===== src/rtl/ldpc_ber_tester_dec_emu.sv =====
// Behavioural LDPC decoder stand-in for the BER tester. It hard-slices the
// incoming LLR beats, packs eight 16-bit slices into one 128-bit output beat,
// counts zero-valued LLRs and reports one status word per block.
module ldpc_ber_tester_dec_emu #(
  parameter int ITER_COUNT     = 4,
  parameter int FAIL_THRESHOLD = 0,
  parameter int LATENCY        = 8
) (
  input  logic         clk,
  input  logic         rst,
  input  logic [31:0]  s_axis_ctrl_tdata,
  input  logic         s_axis_ctrl_tvalid,
  output logic         s_axis_ctrl_tready,
  input  logic [127:0] s_axis_din_tdata,
  input  logic         s_axis_din_tvalid,
  output logic         s_axis_din_tready,
  input  logic         s_axis_din_tlast,
  output logic [127:0] m_axis_dout_tdata,
  output logic         m_axis_dout_tvalid,
  input  logic         m_axis_dout_tready,
  output logic         m_axis_dout_tlast,
  output logic [31:0]  m_axis_status_tdata,
  output logic         m_axis_status_tvalid,
  input  logic         m_axis_status_tready
);

  typedef enum logic [2:0] {
    S_IDLE,
    S_WAIT,
    S_RUN,
    S_DRAIN,
    S_STAT
  } state_t;

  // Last value of the latency counter; LATENCY = 0 still spends one cycle in WAIT.
  localparam logic [15:0] WAIT_LAST = (LATENCY > 0) ? 16'(LATENCY - 1) : 16'd0;

  state_t         state_q, state_d;
  logic [7:0]     id_q;
  logic [15:0]    zero_cnt_q;
  logic [2:0]     slot_q;
  logic [15:0]    wait_cnt_q;
  logic [127:0]   acc_q;
  logic [127:0]   dout_data_q;
  logic           dout_valid_q;
  logic           dout_last_q;

  logic           ctrl_fire, din_fire, dout_fire, status_fire;
  logic           wait_done, fail;
  logic [15:0]    slice;
  logic [4:0]     zero_pop;
  logic [16:0]    zero_sum;
  logic [15:0]    zero_next;
  logic [127:0]   placed;

  assign ctrl_fire   = s_axis_ctrl_tvalid && s_axis_ctrl_tready;
  assign din_fire    = s_axis_din_tvalid && s_axis_din_tready;
  assign dout_fire   = dout_valid_q && m_axis_dout_tready;
  assign status_fire = m_axis_status_tvalid && m_axis_status_tready;
  assign wait_done   = (wait_cnt_q == WAIT_LAST);
  assign fail        = ({16'd0, zero_cnt_q} > 32'(FAIL_THRESHOLD));

  // Hard decision (sign bit), zero-LLR popcount and placement of the slice into its slot.
  always_comb begin
    // NOTE: every always_comb output gets a default before any branch so no latch is inferred.
    slice    = '0;
    zero_pop = '0;
    placed   = '0;
    for (int i = 0; i < 16; i++) begin
      slice[i] = s_axis_din_tdata[8*i+7];
      if (s_axis_din_tdata[8*i +: 8] == 8'd0) zero_pop = zero_pop + 5'd1;
    end
    placed[16*slot_q +: 16] = slice;
    zero_sum  = {1'b0, zero_cnt_q} + 17'(zero_pop);
    zero_next = zero_sum[16] ? 16'hFFFF : zero_sum[15:0];
  end

  // State register.
  always_ff @(posedge clk or posedge rst) begin
    // NOTE: sequential state uses non-blocking assignments so all registers update together.
    if (rst) state_q <= S_IDLE;
    else     state_q <= state_d;
  end

  // Next-state logic.
  always_comb begin
    state_d = state_q;
    case (state_q)
      S_IDLE:  if (ctrl_fire) state_d = S_WAIT;
      S_WAIT:  if (wait_done) state_d = S_RUN;
      S_RUN:   if (din_fire && s_axis_din_tlast) state_d = S_DRAIN;
      S_DRAIN: if (dout_fire) state_d = S_STAT;
      S_STAT:  if (status_fire) state_d = S_IDLE;
      default: state_d = S_IDLE;
    endcase
  end

  // Handshake outputs; ready is forced low while reset is asserted.
  always_comb begin
    s_axis_ctrl_tready   = (state_q == S_IDLE) && !rst;
    s_axis_din_tready    = (state_q == S_RUN) && (!dout_valid_q || m_axis_dout_tready);
    m_axis_status_tvalid = (state_q == S_STAT);
    m_axis_status_tdata  = '0;
    if (state_q == S_STAT)
      m_axis_status_tdata = {zero_cnt_q, 1'b0, fail, 6'(ITER_COUNT), id_q};
  end

  // Block context, packing accumulator and the one-entry output register.
  always_ff @(posedge clk or posedge rst) begin
    if (rst) begin
      id_q         <= '0;
      zero_cnt_q   <= '0;
      slot_q       <= '0;
      wait_cnt_q   <= '0;
      acc_q        <= '0;
      dout_data_q  <= '0;
      dout_valid_q <= 1'b0;
      dout_last_q  <= 1'b0;
    end else begin
      if (ctrl_fire) begin
        id_q       <= s_axis_ctrl_tdata[7:0];
        zero_cnt_q <= '0;
        slot_q     <= '0;
        acc_q      <= '0;
        wait_cnt_q <= '0;
      end
      if (state_q == S_WAIT) wait_cnt_q <= wait_cnt_q + 16'd1;
      if (dout_fire) dout_valid_q <= 1'b0;
      if (din_fire) begin
        zero_cnt_q <= zero_next;
        if (slot_q == 3'd7 || s_axis_din_tlast) begin
          dout_data_q  <= acc_q | placed;
          dout_valid_q <= 1'b1;
          dout_last_q  <= s_axis_din_tlast;
          acc_q        <= '0;
          slot_q       <= '0;
        end else begin
          acc_q  <= acc_q | placed;
          slot_q <= slot_q + 3'd1;
        end
      end
    end
  end

  assign m_axis_dout_tdata  = dout_data_q;
  assign m_axis_dout_tvalid = dout_valid_q;
  assign m_axis_dout_tlast  = dout_last_q;

endmodule


===== config.mk =====
export PLATFORM = ihp-sg13g2
export DESIGN_NAME = ldpc_ber_tester_dec_emu
export DESIGN_NICKNAME = d
export VERILOG_FILES = /design/src/rtl/ldpc_ber_tester_dec_emu.sv
export SDC_FILE = /design/constraint.sdc
export NUM_CORES = 1
export LEC_CHECK = 0
export ABC_AREA = 1
export BUFFER_PORTS_ARGS = -buffer_cell sg13g2_buf_2
export CAP_MARGIN = 10
export CORE_UTILIZATION = 30
export DETAILED_ROUTE_END_ITERATION = 10
export HOLD_SLACK_MARGIN = 0.15
export SYNTH_ARGS = -nofsm -noshare
export SYNTH_HDL_FRONTEND = slang
export SYNTH_SLANG_ARGS = --single-unit

===== constraint.sdc =====
create_clock -name clk -period 8.4 [get_ports clk]
set_input_delay 0.84 -clock clk [delete_from_list [all_inputs] [get_ports clk]]
set_output_delay 0.84 -clock clk [all_outputs]
set_load 0.02 [all_outputs]

==> results of run 1 <==
==> worst max-delay path, delay by kind of cell <==
kind | cells | cell delay [ns]
and+or+nand+nor | 29 | 3.28
buffers and inverters | 3 | 0.38
AOI/OAI and AO/OA | 3 | 0.43
==> logic make-up after synthesis <==
kind of cell	Yosys count	share of synthesized area (%)
and+or+nand+nor	652	20.3
AOI/OAI and AO/OA	442	15.6
DFF	304	57.9
buffers and inverters	198	4.92
xor gates and xnor gates	20	1.13
muxes	1	0.0705
other	1	0.0282
==> power groups by stage <==
stage | registers (mW) | clock network (mW) | logic [mW]
final | 2.63 | 1.28 | 1.13
after global routing | 2.67 | 1.35 | 1.25
after CTS | 2.64 | 1.30 | 1.15
after detailed placement | 2.65 | 0 | 1.14
after global placement | 2.64 | 0 | 1.12
after floorplan | 2.81 | 0 | 0.463
==> metal layers <==
metal | track usage (%) | vias up
Metal2 | 17.2 | 5858
Metal4 | 0 | 4
Metal3 | 12.7 | 126
Metal5 | 0 | -
Metal1 | - | 6459
==> per-stage QoR <==
| stage | instance area (µm²) | util, % |
|---|---|---|
| CTS | 31200 | 36.7 |
| finish | 31200 | 36.7 |
| detailed placement | 29000 | 34.1 |
| floorplan | 25800 | - |
| global placement | 29000 | 34.1 |
| global route | 31200 | 36.7 |
==> final cells by class <==
| cell class | instances | area share [%] |
|---|---|---|
| Clock buffer | 49 | 7.12 |
| Inverter | 105 | 1.84 |
| Tie cell | 6 | 0.140 |
| Timing Repair Buffer | 465 | 12.6 |
| Sequential cell | 304 | 47.7 |
| Multi-Input combinational cell | 1115 | 30.6 |
==> cells in the final DEF, fill, tap and decap left out, drive strengths merged, types with 15 or more instances in the layout <==
cell type,instances
xnor2,15
nand3,55
inv,105
o21ai,31
nor4,31
nor2,256
dfrbpq,304
buf,514
nor3,22
nand2,252
a21oi,410
==> worst max path at each step <==
stage                                endpoint                  from  cells after the start  slack, ns
global route        zero_cnt_q[2]$_DFFE_PP0P_  s_axis_din_tdata[31]                     35       3.16
CTS                 zero_cnt_q[1]$_DFFE_PP0P_  s_axis_din_tdata[31]                     36       3.71
floorplan                acc_q[0]$_DFFE_PP0P_                   rst                      1       2.23
global placement    zero_cnt_q[1]$_DFFE_PP0P_  s_axis_din_tdata[31]                     37       3.54
detailed placement  zero_cnt_q[1]$_DFFE_PP0P_  s_axis_din_tdata[31]                     35       3.41
finish              zero_cnt_q[1]$_DFFE_PP0P_  s_axis_din_tdata[31]                     35       3.61
==> state kept, by name (all words and copies together) (netlist names) <==
signal	cells
m_axis_dout_tdata	128
id_q	8
slot_q	3
state_q	3
acc_q	128
m_axis_dout_tlast	1
zero_cnt_q	16
wait_cnt_q	16
m_axis_dout_tvalid	1
==> metrics.yaml, run 1 <==
worstHoldStart: "id_q[6]$_DFFE_PP0P_"
io_buffers: 301
ir_drop_uv: 2140
r2r_end: "m_axis_dout_tdata[98]$_DFFE_PP0P_"
rsz0062_at_grt: "no"
power.share.sequential_pct: 52.2
synth_common_cells: "a21oi_1, dfrbpq_1, nor2_1, nand2_1, inv_1"
synth_ff_type: "dfrbpq_1"
holdWs_ns: 0.291
cp_common_cell: "nand3_1"
crit_path_start_kind: "input port"
die_area_um2: 107000
r2r_start: "state_q[0]$_DFFE_PP0P_"
power_switching_mw: 1.32
insertion_delay_ns: 0.27
fp.dieH_um: 328
dp_cells: 1995
drt-metal2-wl_um: 31900
min_to: "id_q[6]$_DFFE_PP0P_"
dp_hpwl_um: 49500
critPathKind: "input port to register"
drc: 0
wire_per_inst_um: 30.7
core.rowCount: 77
drt_wl_total_um: 62700
diodes: 0
worst_slew_pin_slew_ns: 0.285
initial_core_util_pct: 30.2
ant_nets: 0
synth_top_area_cell: "dfrbpq_1"
clock_skew_ns: 0.0103
num-fill-cells: 5355
drt-initial-drc-count: 600
boundaryPins: 332
pwr-share-clk_pct: 25.5
grt_max_degree: 9
hp-class: "register to register"
ys_ff_latch: 304
hold_buffers: 0
yosysMostFrequentCell: "a21oi_1"
synth_area_leaders: "dfrbpq_1, a21oi_1, nor2_1"
power_mw: 5.04
htreeDepth: 3
synth-seq-area-share_pct: 57.9
p_per_area_nw_per_um2: 162
clkTransAtPathRegs_ns: 0.02
syn_to_final_growth_pct: 21.3
fmax_mhz: 209
p_leak_nw: 3540
syn_area_um2: 25700
nets: 2211
cts_tree: "built"
finalNonFillerCells: 2044
sw_frac_of_total_pct: 26.2
cts_root_buffer: "buf_16"
rrSetupSlack_ns: 5.39
internal_power_mw: 3.72
cp_slowest_cell: "nor4_1"
period_share_pct: 57.0
relSlewSlack_pct: 88.6
netlist.area_leader.share_pct: 57.9
wl_metal3_um: 29900
drive_above_1_share_pct: 19.2
place_ws_ns: 3.41
max_stage_delay_ns: 0.26
grt_pass1_wl_um: 92400
antenna_found_initial: 0
cts_setup_buffers: 0
grt_overflow: 0
drtPass1Iterations: 4
taps: 0
cts_buffer_depth: 3
multiInputGateArea_um2: 9560
cp.required_ns: 8.55
comb_power_share_pct: 22.3
status: "completed"
post-route-min-period_ns: 4.79
die_w_um: 328
gp_congestion: 0.516
yosysWarnings: 1
cp_max_fo: 8
drv_fanout: 0
max-cap-violations: 0
grt_pass1_vias: 12700
routed.top_layer: "Metal5"
min_path_cells: 2
reg2reg_depth: 15
arrival_ns: 4.94
vias: 12400
cts-resized-gates: 0
core_um2: 85100
cts_sinks: 304
synthCells: 1618
metal4_length_um: 769
setup_ws_ns: 3.61
setup_violations: 0
crit_path_end_kind: "register"
fin_tns_setup_ns: 0
cts_inserted_buffers: 47
hold_viol: 0
regArea_um2: 14900
synth_cell_types: 30
routed_via_density: 6.09
synth.avg_cell_area_um2: 15.9
grt_usage_pct: 7.38
slew_viol_final: 0
No activity file was read; power rests on OpenSTA's default activity.
==> run 2: changes to the inputs <==
- clock period: 8.4 -> 4.6 ns (I/O delays scaled with it)
==> metrics.yaml, run 2 (synthesized netlist as in run 1, its figures left out) <==
boundaryPins: 332  # unchanged
io_buffers: 301  # unchanged
grt_max_degree: 9  # unchanged
syn_to_final_growth_pct: 21.5
cp_max_fo: 8  # unchanged
routed_via_density: 6.07  # -0.38%
worst_slew_pin_slew_ns: 0.427  # +0.141 ns
power_switching_mw: 2.42  # +84%
holdWs_ns: 0.292  # +0.000227 ns
cts_buffer_depth: 3  # unchanged
cts_inserted_buffers: 47  # unchanged
period_share_pct: 90.3
final_common_cell: "a21oi_1"
drv_fanout: 0  # unchanged
grt_pass1_wl_um: 93600  # +1.4%
die_w_um: 328  # unchanged
clkTransAtPathRegs_ns: 0.03  # about the same
core.rowCount: 77  # unchanged
drtPass1Iterations: 4  # unchanged
p_leak_nw: 3530  # -0.31%
comb_power_share_pct: 22.3  # about the same
hold_viol: 0  # unchanged
drive_above_1_share_pct: 19.5  # +0.23 points
nets: 2213  # +0.090%
fp.dieH_um: 328  # unchanged
die_area_um2: 107000  # unchanged
ant_nets: 0  # unchanged
arrival_ns: 4.30  # -0.64 ns
crit_path_end_kind: "register"
hold_buffers: 0  # unchanged
critPathKind: "input port to register"
slew_viol_final: 0  # unchanged
wire_per_inst_um: 31.2  # +1.7%
clock_skew_ns: 0.00609  # -0.00419 ns
cts_sinks: 304  # unchanged
cp_slowest_cell: "xnor2_1"
fmax_mhz: 241
insertion_delay_ns: 0.27  # about the same
place_ws_ns: 0.110  # -3.30 ns
setup_violations: 0  # unchanged
vias: 12400  # -0.28%
ir_drop_uv: 2900  # +35%
relSlewSlack_pct: 83.0  # -5.6 points
setup_ws_ns: 0.448  # -3.16 ns
final_cell_mix: "a21oi_1, dfrbpq_1, buf_2"
initial_core_util_pct: 30.2  # unchanged
max-cap-violations: 0  # unchanged
drt-initial-drc-count: 594  # -1.0%
grt_overflow: 0  # unchanged
drt_wl_total_um: 63800  # +1.8%
p_per_area_nw_per_um2: 295  # +83%
antenna_found_initial: 0  # unchanged
crit_path_start_kind: "input port"
cts_tree: "built"
cp.required_ns: 4.75  # -3.80 ns
max_stage_delay_ns: 0.19  # -0.07 ns
power_mw: 9.22  # +83%
internal_power_mw: 6.79  # +83%
grt_pass1_vias: 12700  # -0.17%
grt_usage_pct: 7.54  # +0.16 points
core_um2: 85100  # unchanged
gp_congestion: 0.514  # -0.39%
power.share.sequential_pct: 52.2  # about the same
diodes: 0  # unchanged
htreeDepth: 3  # unchanged
dp_hpwl_um: 50200  # +1.4%
taps: 0  # unchanged
post-route-min-period_ns: 4.15
sw_frac_of_total_pct: 26.3  # +0.10 points
pwr-share-clk_pct: 25.5  # about the same
drc: 0  # unchanged
hp-class: "register to register"
status: "completed"
cts_root_buffer: "buf_16"
fin_util_pct: 36.7  # +0.047 points
run 2: power by group through the flow:
| stage | Sequential, mW | Combinational [mW] | Clock (mW) |
|---|---|---|---|
| 3_5_place_dp | 4.84 | 2.08 | 0 |
| 4_1_cts | 4.82 | 2.10 | 2.37 |
| 6_report | 4.81 | 2.06 | 2.35 |
| 2_1_floorplan | 5.10 | 0.845 | 0 |
| 3_3_place_gp | 4.83 | 2.05 | 0 |
| 5_1_grt | 4.88 | 2.28 | 2.47 |
run 2: repair_timing:
item                       CTS  global route
setup buffers                0             1
resized for setup            0             2
setup endpoints to repair    0            10
run 2: critical path, delay by kind of cell:
| kind | cells | cell delay [ns] |
|---|---|---|
| buf+inv | 5 | 0.47 |
| xor+xnor | 6 | 0.89 |
| simple gates | 23 | 2.36 |
| compound gates | 2 | 0.13 |
run 2: final timing paths:
| path | end | cells past startpoint | startpoint | slack [ns] |
|---|---|---|---|---|
| max in group asynchronous | m_axis_dout_tdata[56]$_DFFE_PP0P_ | 7 | rst | 2.93 |
| setup reg to reg | m_axis_dout_tdata[114]$_DFFE_PP0P_ | 12 | state_q[0]$_DFFE_PP0P_ | 2.07 |
| setup / recovery | zero_cnt_q[3]$_DFFE_PP0P_ | 36 | s_axis_din_tdata[23] | 0.45 |
| hold reg to reg | zero_cnt_q[1]$_DFFE_PP0P_ | 2 | zero_cnt_q[1]$_DFFE_PP0P_ | 0.29 |
| hold / removal | zero_cnt_q[1]$_DFFE_PP0P_ | 2 | zero_cnt_q[1]$_DFFE_PP0P_ | 0.29 |
| min in group asynchronous | zero_cnt_q[4]$_DFFE_PP0P_ | 2 | rst | 0.47 |
run 2: metal layers:
layer	share of wire [%]	vias to the layer above	wire, µm	track usage (%)
Metal1	-	6476	-	-
Metal4	1.1	0	723	0.0474
Metal5	0	-	0	0
Metal2	51	5790	32500	17.5
Metal3	48	146	30600	12.9
run 2: area by class of cell:
class                      instances  area (µm²)
sequential                       304       14900
clock buffer                      49        2220
timing repair buffer             467        3940
multi-input combinational       1115        9570
tie                                6        43.5
inverter                         105         575
fill                            5394       53800
run 2: per-stage QoR:
step                      area, µm²  TNS (ns)  std cells
after floorplan               25800         0       1623
after global placement        29000         0       1996
after detailed placement      29000         0       1996
after CTS                     31200         0       2045
after global routing          31300   -0.0246       2046
final                         31300         0       2046
==> run 3: changes to the inputs <==
- GPL_TIMING_DRIVEN: not set -> 0
==> metrics.yaml, run 3 (synthesized netlist as in run 1, its figures left out) <==
rrSetupSlack_ns: 2.02  # -0.05 ns
io_buffers: 301  # unchanged
diodes: 0  # unchanged
grt_overflow: 0  # unchanged
clock_skew_ns: 0.00978  # +0.00369 ns
place_ws_ns: -0.0857  # -0.195 ns
cts_sinks: 304  # unchanged
drc: 0  # unchanged
taps: 0  # unchanged
cp_common_cell: "nand3_1"
fin_tns_setup_ns: 0  # unchanged
critPathKind: "input port to register"
syn_to_final_growth_pct: 23.9
drv_fanout: 0  # unchanged
fp.dieH_um: 328  # unchanged
max_stage_delay_ns: 0.19  # about the same
relSlewSlack_pct: 79.3  # -3.7 points
post-route-min-period_ns: 4.20  # +0.0497 ns
crit_path_end_kind: "register"
nets: 2291  # +3.5%
antenna_found_initial: 0  # unchanged
worst_slew_pin_slew_ns: 0.519  # +0.0923 ns
r2r_start: "slot_q[2]$_DFFE_PP0P_"
cts_inserted_buffers: 47  # unchanged
metal4_length_um: 1720  # +140%
clkTransAtPathRegs_ns: 0.02  # about the same
final_common_cell: "a21oi_1"
final_cell_mix: "a21oi_1, dfrbpq_1, buf_2"
drive_above_1_share_pct: 19.2  # -0.29 points
period_share_pct: 91.3  # +1.1 points
cts_tree: "built"
hp-class: "register to register"
setup_ws_ns: 0.398  # -0.0497 ns
grt_pass1_vias: 13500  # +6.2%
grt_usage_pct: 8.38  # +0.84 points
use_metal3_pct: 13.9  # +0.95 points
drtPass1Iterations: 5  # +1
rsz0062_at_grt: "yes"
routed_via_density: 6.16  # +1.5%
grtUsagemetal2_pct: 19.9  # +2.4 points
startpoint: "s_axis_din_tdata[7]"
endpoint: "zero_cnt_q[0]$_DFFE_PP0P_"
core_um2: 85100  # unchanged
wire_per_inst_um: 33.4  # +7.0%
r2r_end: "m_axis_dout_tdata[0]$_DFFE_PP0P_"
cp_slowest_cell: "nor3_2"
cts_root_buffer: "buf_16"
drt-metal2-wl_um: 36100  # +11%
p_per_area_nw_per_um2: 293  # -0.54%
die_w_um: 328  # unchanged
crit_path_start_kind: "input port"
drt_wl_total_um: 70900  # +11%
dp_hpwl_um: 56800  # +13%
gr-usage-metal4_pct: 0.257  # +0.21 points
top_usage_layer: "Metal2"
hold_buffers: 0  # unchanged
wl_metal3_um: 33000  # +8.0%
ir_drop_uv: 3920  # +35%
die_area_um2: 107000  # unchanged
slew_viol_final: 0  # unchanged
boundaryPins: 332  # unchanged
grt_max_degree: 11  # +2
p_leak_nw: 3500  # -1.0%
fmax_mhz: 238  # -1.2%
reg2reg_depth: 12  # unchanged
gp_congestion: 0.516  # +0.45%
vias: 13100  # +5.3%
htreeDepth: 3  # unchanged
grt_pass1_wl_um: 104000  # +11%
cp_max_fo: 8  # unchanged
arrival_ns: 4.35  # +0.05 ns
cts_buffer_depth: 3  # unchanged
ant_nets: 0  # unchanged
core.rowCount: 77  # unchanged
initial_core_util_pct: 30.2  # unchanged
status: "completed"
hold_viol: 0  # unchanged
setup_violations: 0  # unchanged
insertion_delay_ns: 0.27  # about the same
drt-initial-drc-count: 581  # -2.2%
max-cap-violations: 0  # unchanged
cp.required_ns: 4.75  # about the same
==> run 3: what timing repair did <==
| item | in CTS | in global routing |
|---|---|---|
| endpoints found under the setup margin | 0 | 16 |
| setup buffers | 0 | 19 |
| gates resized for setup | 0 | 11 |
==> run 3: area by class of cell <==
type | instances | area (µm²)
tie | 6 | 43.5
timing repair buffer | 452 | 3840
multi-input combinational | 1115 | 9600
sequential | 304 | 14900
inverter | 105 | 575
fill | 5373 | 53200
clock buffer | 49 | 2220
buffer | 93 | 693
==> run 3: worst min path at each step <==
stage                                      from                    end  slack (ns)  cells past startpoint
after detailed placement    id_q[0]$_DFFE_PP0P_    id_q[0]$_DFFE_PP0P_        0.29                      2
after floorplan             id_q[0]$_DFFE_PP0P_    id_q[0]$_DFFE_PP0P_        0.27                      2
after global routing      acc_q[91]$_DFFE_PP0P_  acc_q[91]$_DFFE_PP0P_        0.31                      2
after global placement      id_q[0]$_DFFE_PP0P_    id_q[0]$_DFFE_PP0P_        0.28                      2
after CTS                   id_q[0]$_DFFE_PP0P_    id_q[0]$_DFFE_PP0P_        0.29                      2
final                     acc_q[93]$_DFFE_PP0P_  acc_q[93]$_DFFE_PP0P_        0.29                      2
==> run 3: per-stage QoR <==
| stage | total power, mW | hold WS (ns) | std cells | cell area, µm² | utilization (%) |
|---|---|---|---|---|---|
| final | 9.35 | 0.293 | 2124 | 31900 | 37.5 |
| after global routing | 9.74 | 0.308 | 2124 | 31900 | 37.5 |
| after CTS | 9.40 | 0.295 | 2104 | 31700 | 37.2 |
| after detailed placement | 7.04 | 0.288 | 2055 | 29400 | 34.6 |
| after global placement | 6.95 | 0.282 | 1924 | 28500 | 33.5 |
| after floorplan | 5.95 | 0.269 | 1623 | 25800 | - |
==> run 3: worst max-delay path, delay by kind of cell <==
family | cells | cell delay [ns]
XOR/XNOR | 3 | 0.47
AO/OA/AOI/OAI | 2 | 0.14
buffers and inverters | 5 | 0.46
AND/OR/NAND/NOR | 28 | 2.81
==> run 3: routing by layer <==
metal | vias up | part of all wire [%]
Metal5 | - | 0.068
Metal3 | 274 | 47
Metal2 | 6169 | 51
Metal4 | 4 | 2.4
Metal1 | 6629 | -
==> run 3: power breakdown <==
part | switching, mW | internal (mW)
logic | 1.47 | 0.730
clock network | 0.803 | 1.55
registers | 0.251 | 4.54
